[src/rtl/serial_subtractor_pkg.sv]
// Shared types for the bit-serial subtractor: FSM state encoding.
package serial_subtractor_pkg;
  localparam int STATE_W = 2;
  typedef enum logic [STATE_W-1:0] {IDLE = 2'd0, SHIFT = 2'd1, DONE = 2'd2} state_e;
endpackage

[src/rtl/serial_subtractor_fullsub.sv]
// One-bit full-subtractor cell: D = a - b - prevb (mod 2), B = borrow out.
module fullsub (
  input  logic a,
  input  logic b,
  input  logic prevb,
  output logic D,
  output logic B
);
  assign D = a ^ b ^ prevb;
  assign B = (~a & b) | (~a & prevb) | (b & prevb);
endmodule

[src/rtl/serial_subtractor.sv]
// Bit-serial WIDTH-bit subtractor (a - b - borrow_in), LSB first, one bit per clock.
// Define SERIAL_SUBTRACTOR_OVF_EN to build the signed-overflow flag.
module serial_subtractor
  import serial_subtractor_pkg::*;
#(
  parameter int WIDTH = 8
) (
  input  logic             clk,
  input  logic             rst_n,
  input  logic             start,
  input  logic [WIDTH-1:0] a,
  input  logic [WIDTH-1:0] b,
  input  logic             borrow_in,
  output logic             busy,
  output logic             done,
  output logic [WIDTH-1:0] diff,
  output logic             borrow_out,
  output logic             ovf
);
  localparam int CNT_W = $clog2(WIDTH);

  state_e             state_q, state_d;
  logic [CNT_W-1:0]   cnt_q;
  logic [WIDTH-1:0]   a_q, b_q, res_q, diff_q;
  logic               brw_q, bout_q;
  logic               cell_d, cell_b, last_bit;
  logic [WIDTH-1:0]   res_d;

  fullsub u_cell (
    .a    (a_q[0]),
    .b    (b_q[0]),
    .prevb(brw_q),
    .D    (cell_d),
    .B    (cell_b)
  );

  assign last_bit = (cnt_q == CNT_W'(WIDTH - 1));
  assign res_d    = {cell_d, res_q[WIDTH-1:1]};

  always_comb begin
    state_d = state_q;
    case (state_q)
      IDLE:    if (start) state_d = SHIFT;
      SHIFT:   if (last_bit) state_d = DONE;
      DONE:    state_d = IDLE;
      default: state_d = IDLE;
    endcase
  end

  always_ff @(posedge clk or negedge rst_n) begin
    if (!rst_n) state_q <= IDLE;
    else        state_q <= state_d;
  end

  always_ff @(posedge clk or negedge rst_n) begin
    if (!rst_n) begin
      cnt_q  <= '0;
      a_q    <= '0;
      b_q    <= '0;
      res_q  <= '0;
      brw_q  <= 1'b0;
      diff_q <= '0;
      bout_q <= 1'b0;
    end else begin
      case (state_q)
        IDLE: if (start) begin
          a_q   <= a;
          b_q   <= b;
          brw_q <= borrow_in;
          cnt_q <= '0;
        end
        SHIFT: begin
          a_q   <= a_q >> 1;
          b_q   <= b_q >> 1;
          res_q <= res_d;
          brw_q <= cell_b;
          if (last_bit) begin
            // Outputs only move on the edge into DONE, never bit-by-bit.
            diff_q <= res_d;
            bout_q <= cell_b;
          end else begin
            cnt_q <= cnt_q + CNT_W'(1);
          end
        end
        default: ;
      endcase
    end
  end

`ifdef SERIAL_SUBTRACTOR_OVF_EN
  logic sa_q, sb_q, ovf_q;

  always_ff @(posedge clk or negedge rst_n) begin
    if (!rst_n) begin
      sa_q  <= 1'b0;
      sb_q  <= 1'b0;
      ovf_q <= 1'b0;
    end else if (state_q == IDLE && start) begin
      sa_q <= a[WIDTH-1];
      sb_q <= b[WIDTH-1];
    end else if (state_q == SHIFT && last_bit) begin
      ovf_q <= (sa_q != sb_q) && (cell_d != sa_q);
    end
  end

  assign ovf = ovf_q;
`else
  assign ovf = 1'b0;
`endif

  assign busy       = (state_q != IDLE);
  assign done       = (state_q == DONE);
  assign diff       = diff_q;
  assign borrow_out = bout_q;
endmodule

[config.mk]
export PLATFORM = ihp-sg13g2
export DESIGN_NAME = serial_subtractor
export DESIGN_NICKNAME = d
export VERILOG_FILES = /design/src/rtl/serial_subtractor_pkg.sv /design/src/rtl/serial_subtractor_fullsub.sv /design/src/rtl/serial_subtractor.sv
export SDC_FILE = /design/constraint.sdc
export NUM_CORES = 1
export LEC_CHECK = 0
export BUFFER_PORTS_ARGS = -buffer_cell sg13g2_buf_2
export CAP_MARGIN = 20
export CORE_MARGIN = 22
export CORE_UTILIZATION = 50
export CTS_BUF_LIST = sg13g2_buf_4 sg13g2_buf_8
export DETAILED_ROUTE_END_ITERATION = 8
export PLACE_DENSITY_LB_ADDON = 0.12
export SYNTH_ARGS = -nofsm -noshare
export SYNTH_HDL_FRONTEND = slang
export SYNTH_SLANG_ARGS = --single-unit
export TNS_END_PERCENT = 50
[constraint.sdc]
create_clock -name clk -period 2.1 [get_ports clk]
set_input_delay 0.21 -clock clk [delete_from_list [all_inputs] [get_ports clk]]
set_output_delay 0.21 -clock clk [all_outputs]
set_load 0.02 [all_outputs]
==> flow_metrics.env, run 1 <==
export IMPL_clock_path_buffers=2
export IMPL_finalSetupTns_ns=0
export IMPL_drive_above_1_share_pct=24.4
export IMPL_syn_area_um2=3240
export IMPL_timing_rr_end="b_q[1]"
export IMPL_rsz0062_at_grt="false"
export IMPL_r2r_cells=5
export IMPL_status="completed"
export IMPL_hold_class="in -> async"
export IMPL_hold_viol_final=0
export IMPL_wl_metal3_um=2140
export IMPL_synthCells=131
export IMPL_cts_setup_buffers=0
export IMPL_dp_hpwl_um=3620
export IMPL_vias=1036
export IMPL_crit_required_ns=2.20
export IMPL_final_common_cell="mux2_1"
export IMPL_grt_usage_pct=4.57
export IMPL_ioPinCount=32
export IMPL_first_pass_iters=4
export IMPL_h_tree_depth=3
export IMPL_ys_flop_type="dfrbpq_1"
export IMPL_slew_viol_final=0
export IMPL_gp_congestion=0.490
export IMPL_yosys_area_share_simple_pct=5.16
export IMPL_dp_cells=165
export IMPL_numCtsBuffers=9
export IMPL_setup_worst_path_start_class="register"
export IMPL_grt_pass1_wl_um=7620
export IMPL_grt_pass1_vias=1213
export IMPL_powerDensity_nw_per_um2=814
export IMPL_grt_overflow_total=0
export IMPL_r2r_start="state_q[1]"
export IMPL_rows=21
export IMPL_port_buffer_count=30
export IMPL_wl_metal2_um=2500
export IMPL_fin_nets=196
export IMPL_detail_route_wl_per_cell_um=26.4
export IMPL_antenna_found_initial=0
export IMPL_synth_compound_area_share_pct=5.21
export IMPL_clock_skew_ns=0.00723
export IMPL_crit_chain="nand2b_2, buf_1, buf_1, mux2_1, mux2_1"
export IMPL_fin_crit_sh_pct=57.2
export IMPL_cts_sinks=38
export IMPL_setup_viol=0
export IMPL_final_util_pct=55.9
export IMPL_rrSetupSlack_ns=0.90
export IMPL_clk_pin_slew_worst_paths_ns=0.04
export IMPL_avgSynthCellArea_um2=24.7
export IMPL_route_detailed_drc=0
export IMPL_yosysUniqueCellTypes=25
export IMPL_critical_path_max_stage_delay_ns=0.23
export IMPL_layout_common_cells="mux2_1 (43), dfrbpq_1 (38), buf_2 (30)"
export IMPL_drt_initial_drc_count=49
export IMPL_syn2layout_area_growth_pct=9.98
export IMPL_p_leak_nw=196
export IMPL_core_um2=6360
export IMPL_root_buffer="buf_4"
export IMPL_vdd_drop_max_mv=5.52
export IMPL_drt_vias_per_instance=5.89
export IMPL_critPathCaptureType="register"
export IMPL_slowest_stage="buf_1"
export IMPL_tritoncts="done"
export IMPL_grt_max_degree=9
export IMPL_path_buf_inv=2
export IMPL_muxShareOfSynthArea_pct=24.7
export IMPL_ys_warn_count=1
export IMPL_critPathArrivalTime_ns=1.30
export IMPL_die_x_um=124
export IMPL_cts_hold_buffers=0
export IMPL_worstMarginPinSlew_ns=0.237
export IMPL_max_freq_mhz=833
export IMPL_clock_latency_ns=0.22
export IMPL_drv_fanout=0
export IMPL_path_delay_family="buffers and inverters"
export IMPL_die_area_um2=15500
export IMPL_antenna_left=0
export IMPL_synth_comb_area_leader="multiplexers"
export IMPL_n_tap_cell=0
export IMPL_die_y_um=124
export IMPL_start_util_pct=50.9
export IMPL_wl_metal4_um=6
export IMPL_cts_resized=0
export IMPL_critPathKind="reg -> reg"
export IMPL_syn_nets=151
export IMPL_seq_area_frac_synth_pct=57.5
export IMPL_fin_cells=176
export IMPL_max_slew_margin_pct=90.5
export IMPL_maxCapViolCount=0
export IMPL_wl_um=4640
export IMPL_final_min_clock_period_ns=1.20
export IMPL_synth_seq_cells=38
export IMPL_fillCellCount=339
export IMPL_cp_max_fo=8
export IMPL_n_antenna_cell=0
export IMPL_synth_xor_area_share_pct=0.897
## cells by family (layout without fill, tap and decap cells)
kind of cell,after synthesis,count (layout)
compound gates,16,16
xor+xnor,2,2
buf+inv,13,58
flops,38,38
mux,44,44
other cells,1,1
simple gates,17,17
## power by group
group          internal [mW]  switching [mW]
Sequential              1.48           0.141
Combinational          0.581           0.374
Clock                  0.160           0.158
## layer usage
layer | GRT usage (%) | share of wire, % | vias to the layer above
Metal1 | - | - | 581
Metal2 | 11.3 | 54 | 451
Metal3 | 7.44 | 46 | 4
Metal4 | 0 | 0.13 | 0
Metal5 | 0 | 0 | -
## cell usage after synthesis (3+ instances only)
cell type   n  area share, %
inv_1       6            1.0
a21oi_1     4            1.1
buf_8       5            3.6
nand2_1     3           0.67
dfrbpq_1   38             58
mux2_1     43             24
nand2b_1    3           0.84
o21ai_1     6            1.7
a21o_1      3            1.2
## state kept, by name, summed over array words and instances (netlist names)
name	count
b_q	8
brw_q	1
diff	8
state_q	2
res_q	7
borrow_out	1
a_q	8
cnt_q	3
## worst register-to-register path: cells and delay by family (launching register included)
family | cells | stage delay, ns
and+or+nand+nor | 1 | 0.13
DFF | 1 | 0.18
muxes | 2 | 0.33
buffers and inverters | 2 | 0.44
## area by class of cell
class,instances,area (µm²),area share (%)
tie cells,1,7.26,0.204
multi-input cells,79,1160,32.7
clock buffers,9,131,3.67
flip-flops and latches,38,1860,52.3
clock inverters,2,10.9,0.306
inverters,6,32.7,0.917
repair buffers,41,352,9.89
## how the worst max path moves through the flow
stage / startpoint / to / slack [ns] / cells past startpoint
CTS: state_q[1] / b_q[1] / 0.88 / 5
finish: state_q[1] / b_q[1] / 0.90 / 5
global route: state_q[0] / b_q[1] / 0.81 / 5
floorplan: state_q[0] / borrow_out / 1.24 / 5
detailed placement: state_q[1] / b_q[1] / 0.88 / 5
global placement: state_q[1] / b_q[1] / 0.92 / 5
## per-stage QoR
stage | hold WS [ns] | total power, mW | cell area, µm² | setup slack [ns]
6_report | 0.163 | 2.90 | 3560 | 0.899
5_1_grt | 0.135 | 3.06 | 3560 | 0.809
4_1_cts | 0.151 | 2.93 | 3560 | 0.880
3_5_place_dp | 0.301 | 2.61 | 3420 | 0.883
3_3_place_gp | 0.300 | 2.58 | 3420 | 0.924
2_1_floorplan | 0.277 | 2.50 | 3240 | 1.24
Power figures use the tool's default switching activity.
==> run 2, diff against run 1 <==
Settings changed: ABC_AREA from default to 1.
Clock period 2.1 ns to 1.2 ns, I/O delays scaled along.
==> flow_metrics.env, run 2 <==
export IMPL_seq_power_share_pct=58.9
export IMPL_wl_metal2_um=2620
export IMPL_n_antenna_cell=0
export IMPL_die_area_um2=15100
export IMPL_setup_worst_path_start_class="register"
export IMPL_rows=20
export IMPL_vias=1388
export IMPL_wl_metal4_um=149
export IMPL_antenna_left=0
export IMPL_ioPinCount=32
export IMPL_ys_flop_type="dfrbpq_1"
export IMPL_slowest_stage="dfrbpq_1"
export IMPL_crit_chain="nand2_2, buf_1, nor2_2, nor2_1, a21oi_1"
export IMPL_intPower_mw=3.29
export IMPL_cts_hold_buffers=0
export IMPL_powerDensity_nw_per_um2=1300
export IMPL_synth_commonest_cells="nand2_1 (45), dfrbpq_1 (38), o21ai_1 (32)"
export IMPL_path_delay_family="simple AND/OR/NAND/NOR gates"
export IMPL_detail_route_wl_per_cell_um=21.9
export IMPL_die_y_um=123
export IMPL_n_tap_cell=0
export IMPL_dp_hpwl_um=4090
export IMPL_clock_path_buffers=2
export IMPL_die_x_um=123
export IMPL_h_tree_depth=3
export IMPL_final_min_clock_period_ns=0.968
export IMPL_finalPower_mw=4.63
export IMPL_path_buf_inv=1
export IMPL_ys_warn_count=1
export IMPL_top_layer="Metal4"
export IMPL_grt_pass1_vias=1519
export IMPL_drv_fanout=0
export IMPL_yosysMostFrequentCell="nand2_1"
export IMPL_antenna_found_initial=0
export IMPL_p_leak_nw=165
export IMPL_clk_pin_slew_worst_paths_ns=0.04
export IMPL_vdd_drop_max_mv=10.0
export IMPL_critical_path_max_stage_delay_ns=0.23
export IMPL_pwr_share_comb_pct=29.0
export IMPL_synthCells=194
export IMPL_avgSynthCellArea_um2=16.1
export IMPL_critPathCaptureType="register"
export IMPL_cts_sinks=38
export IMPL_hold_class="in -> reg"
export IMPL_worstMarginPinSlew_ns=0.228
export IMPL_swShare_pct=28.8
export IMPL_max_freq_mhz=1030
export IMPL_wl_um=5340
export IMPL_r2r_cells=5
export IMPL_holdWs_ns=0.0677
export IMPL_syn_nets=214
export IMPL_cp_depth=5
export IMPL_setup_viol=0
export IMPL_syn2layout_area_growth_pct=14.4
export IMPL_fillCellCount=330
export IMPL_critPathKind="reg -> reg"
export IMPL_drive_above_1_share_pct=19.3
export IMPL_grt_overflow_total=0
export IMPL_crit_required_ns=1.30
export IMPL_syn_area_um2=3120
export IMPL_cts_setup_buffers=0
export IMPL_port_buffer_count=30
export IMPL_tritoncts="done"
export IMPL_grt_pass1_wl_um=8950
export IMPL_hold_depth=3
export IMPL_wl_metal3_um=2570
export IMPL_core_um2=5950
export IMPL_yosys_area_top_type="dfrbpq_1"
export IMPL_drt_initial_drc_count=106
export IMPL_clock_latency_ns=0.22
export IMPL_status="completed"
export IMPL_grt_max_degree=9
export IMPL_hold_viol_final=0
export IMPL_synthTopCellsByArea="dfrbpq_1 (60%), nand2_1 (10%), o21ai_1 (9.3%)"
export IMPL_cp_max_fo=8
export IMPL_final_common_cell="nand2_1"
export IMPL_grt_usage_pct=5.31
export IMPL_p_sw_mw=1.33
export IMPL_first_pass_iters=4
export IMPL_rsz0062_at_grt="false"
export IMPL_clkPwrFrac_pct=12.1
export IMPL_cts_resized=0
export IMPL_fin_nets=264
export IMPL_numCtsBuffers=9
export IMPL_drt_vias_per_instance=5.69
export IMPL_final_util_pct=60.0
export IMPL_clock_skew_ns=0.00357
export IMPL_max_slew_margin_pct=90.9
export IMPL_critPathArrivalTime_ns=1.07
export IMPL_maxCapViolCount=0
export IMPL_layout_common_cells="nand2_1 (45), dfrbpq_1 (38), o21ai_1 (32)"
export IMPL_seq_area_frac_synth_pct=59.7
export IMPL_fin_crit_sh_pct=80.7
export IMPL_finalSetupTns_ns=0
export IMPL_start_util_pct=52.4
export IMPL_slew_viol_final=0
export IMPL_yosysUniqueCellTypes=15
export IMPL_gp_congestion=0.507
export IMPL_root_buffer="buf_4"
export IMPL_synth_seq_cells=38
export IMPL_route_detailed_drc=0
export IMPL_synth_top_area_share_pct=59.7
==> run 2: cell types whose count changed after synthesis, sizes merged, moves of 3 or more <==
cell / before / now
nor2: 2 / 24
nor2b: 3 / 0
o21ai: 6 / 32
inv: 6 / 18
nand3: 0 / 4
a21oi: 5 / 17
nand2: 3 / 49
mux2: 44 / 0
a21o: 3 / 0
==> run 2: worst paths after layout <==
kind,to,slack [ns],from
max,cnt_q[0],0.23,state_q[0]
min,a_q[7],0.07,a[7]
max reg2reg,cnt_q[0],0.23,state_q[0]
min reg2reg,diff[1],0.29,diff[1]
max in group asynchronous,res_q[1],0.77,rst_n
min in group asynchronous,a_q[3],0.13,rst_n
==> run 2: logic make-up (layout without fill, tap and decap cells) <==
logic type	Yosys count	count (layout)	synth area share, %
and+or+nand+nor	79	79	19.3
AOI/OAI and AO/OA	49	49	14.2
DFF	38	38	59.7
buffers and inverters	27	77	6.57
other	1	1	0.233
==> run 2: final cells by class <==
cell class | instances | area (µm²) | area share, %
multi-input combinational | 128 | 1050 | 29.3
timing repair buffer | 48 | 405 | 11.3
clock inverter | 2 | 10.9 | 0.305
sequential | 38 | 1860 | 52.1
clock buffer | 9 | 131 | 3.66
tie | 1 | 7.26 | 0.203
inverter | 18 | 109 | 3.05
==> run 2: power groups by stage <==
stage               sequential, mW  combinational (mW)  clock [mW]
floorplan                     2.77               0.915           0
global placement              2.74                1.30           0
detailed placement            2.75                1.32           0
CTS                           2.73                1.35       0.574
global route                  2.77                1.55       0.623
finish                        2.73                1.34       0.560
==> run 2: through the flow <==
stage               setup slack (ns)  cells  area (µm²)
floorplan                      0.453    194        3120
global placement               0.235    233        3430
detailed placement             0.245    233        3430
CTS                            0.227    244        3570
global route                   0.129    244        3570
finish                         0.232    244        3570
==> run 2: routing by layer <==
layer	track usage [%]	vias to the layer above
Metal5	0	-
Metal4	0	0
Metal3	9.06	31
Metal2	12.6	610
Metal1	-	747
==> run 2: worst reg2reg max path, stage by stage, from the launching register on <==
cell,delay [ns]
dfrbpq_1,0.23
nand2_2,0.12
buf_1,0.18
nor2_2,0.17
nor2_1,0.08
a21oi_1,0.07
==> run 3, diff against run 2 <==
Clock period 1.2 ns to 0.9 ns, I/O delays scaled along.
==> flow_metrics.env, run 3 (same netlist as run 2, synthesis figures left out) <==
export IMPL_status="completed"
export IMPL_first_pass_iters=4
export IMPL_grt_max_degree=9
export IMPL_slowest_stage="dfrbpq_1"
export IMPL_hold_depth=3
export IMPL_crit_start="state_q[1]"
export IMPL_fillCellCount=338
export IMPL_maxCapViolCount=0
export IMPL_vias=1392
export IMPL_rows=20
export IMPL_clock_skew_ns=0.00586
export IMPL_wl_metal4_um=66
export IMPL_rrSetupSlack_ns=0.06
export IMPL_crit_required_ns=1.00
export IMPL_clk_pin_slew_worst_paths_ns=0.04
export IMPL_final_common_cell="nand2_1"
export IMPL_drive_above_1_share_pct=23.9
export IMPL_ioPinCount=32
export IMPL_root_buffer="buf_4"
export IMPL_fin_crit_sh_pct=93.4
export IMPL_critical_path_max_stage_delay_ns=0.19
export IMPL_grt_usage_pct=5.18
export IMPL_setup_worst_path_start_class="register"
export IMPL_port_buffer_count=30
export IMPL_rsz0062_at_grt="true"
export IMPL_worstMarginPinSlew_ns=0.232
export IMPL_tritoncts="done"
export IMPL_h_tree_depth=3
export IMPL_cts_hold_buffers=0
export IMPL_max_freq_mhz=1190
export IMPL_fin_nets=271
export IMPL_clock_latency_ns=0.22
export IMPL_fin_area_um2=3680
export IMPL_n_tap_cell=0
export IMPL_n_antenna_cell=0
export IMPL_hold_start="a[7]"
export IMPL_grt_pass1_wl_um=8710
export IMPL_setup_viol=0
export IMPL_antenna_left=0
export IMPL_critPathArrivalTime_ns=0.94
export IMPL_antenna_found_initial=0
export IMPL_route_detailed_drc=0
export IMPL_start_util_pct=52.4
export IMPL_drv_fanout=0
export IMPL_critPathKind="reg -> reg"
export IMPL_die_area_um2=15100
export IMPL_die_y_um=123
export IMPL_cp_max_fo=7
export IMPL_grt_pass1_vias=1462
export IMPL_grt_overflow_total=0
export IMPL_slew_viol_final=0
export IMPL_gp_congestion=0.512
export IMPL_post_dp_cell_area_um2=3490
export IMPL_finalPower_mw=6.34
export IMPL_max_slew_margin_pct=90.7
export IMPL_dp_hpwl_um=4340
export IMPL_drt_initial_drc_count=32
export IMPL_syn2layout_area_growth_pct=17.8
export IMPL_numCtsBuffers=9
export IMPL_wl_metal3_um=2470
export IMPL_drt_vias_per_instance=5.55
export IMPL_cts_sinks=38
export IMPL_final_util_pct=61.8
export IMPL_final_min_clock_period_ns=0.841
export IMPL_p_leak_nw=156
export IMPL_die_x_um=123
export IMPL_timing_rr_end="diff[7]"
export IMPL_core_um2=5950
export IMPL_powerDensity_nw_per_um2=1720
export IMPL_r2r_start="state_q[1]"
export IMPL_hold_viol_final=0
export IMPL_clock_path_buffers=2
export IMPL_wl_metal2_um=2970
export IMPL_hold_end="a_q[7]"
export IMPL_layout_common_cells="nand2_1 (44), buf_2 (38), dfrbpq_1 (37)"
export IMPL_r2r_cells=6
export IMPL_vdd_drop_max_mv=19.5
export IMPL_detail_route_wl_per_cell_um=22.0
export IMPL_crit_chain="inv_4, nand2_2, buf_1, nor2_2, nand3_1, nand2_1"
export IMPL_wl_um=5510
export IMPL_hold_class="in -> reg"
export IMPL_critPathCaptureType="register"
[run 3: changes by cell type in the layout (fill, tap and decap cells not counted), sizes merged]
cell	delta
buf	+7
[run 3: worst max path at each step]
stage                     slack [ns]       end  depth (start not counted)
after CTS                       0.01    b_q[2]                          6
final                           0.06   diff[7]                          6
after detailed placement        0.01  res_q[3]                          6
after global placement          0.04  res_q[4]                          6
after global routing           -0.01   diff[1]                          6
after floorplan                 0.15    a_q[0]                          5
[run 3: routing by layer]
layer | up-vias | share of wire [%] | track usage [%]
Metal5 | - | 0 | 0
Metal2 | 608 | 54 | 12.7
Metal1 | 764 | - | -
Metal3 | 20 | 45 | 8.51
Metal4 | 0 | 1.2 | 0
[run 3: final cells by class]
type                            instances  area, µm²  share of cell area [%]
Inverter                               18        109                    2.96
Clock inverter                          2       10.9                   0.296
Multi-Input combinational cell        128       1050                    28.6
Sequential cell                        38       1860                    50.7
Tie cell                                1       7.26                   0.197
Clock buffer                            9        131                    3.55
Timing Repair Buffer                   55        506                    13.8
[run 3: where the power goes]
part / internal, mW / switching (mW)
registers: 3.38 / 0.258
logic: 0.775 / 1.19
clock network: 0.372 / 0.364
[run 3: critical path: cells and delay by family, from the launching register on]
family / cells / cell delay (ns)
buffers and inverters: 2 / 0.14
flip-flops: 1 / 0.19
AND/OR/NAND/NOR: 4 / 0.40
[run 3: stage by stage]
| step | std cells | hold slack, ns | setup TNS (ns) | worst slack [ns] |
|---|---|---|---|---|
| after floorplan | 194 | 0.187 | 0 | 0.153 |
| after global placement | 237 | 0.257 | 0 | 0.0391 |
| after detailed placement | 237 | 0.264 | 0 | 0.0146 |
| after CTS | 248 | 0.0337 | 0 | 0.0116 |
| after global routing | 251 | 0.0361 | -0.0284 | -0.0140 |
| final | 251 | 0.0402 | 0 | 0.0590 |
[run 3: timing repair]
action | 4_1_cts | 5_1_grt
setup buffers | 0 | 3
endpoints found under the setup margin | 3 | 18
hold endpoints to repair | 0 | 0
resized for setup | 1 | 9
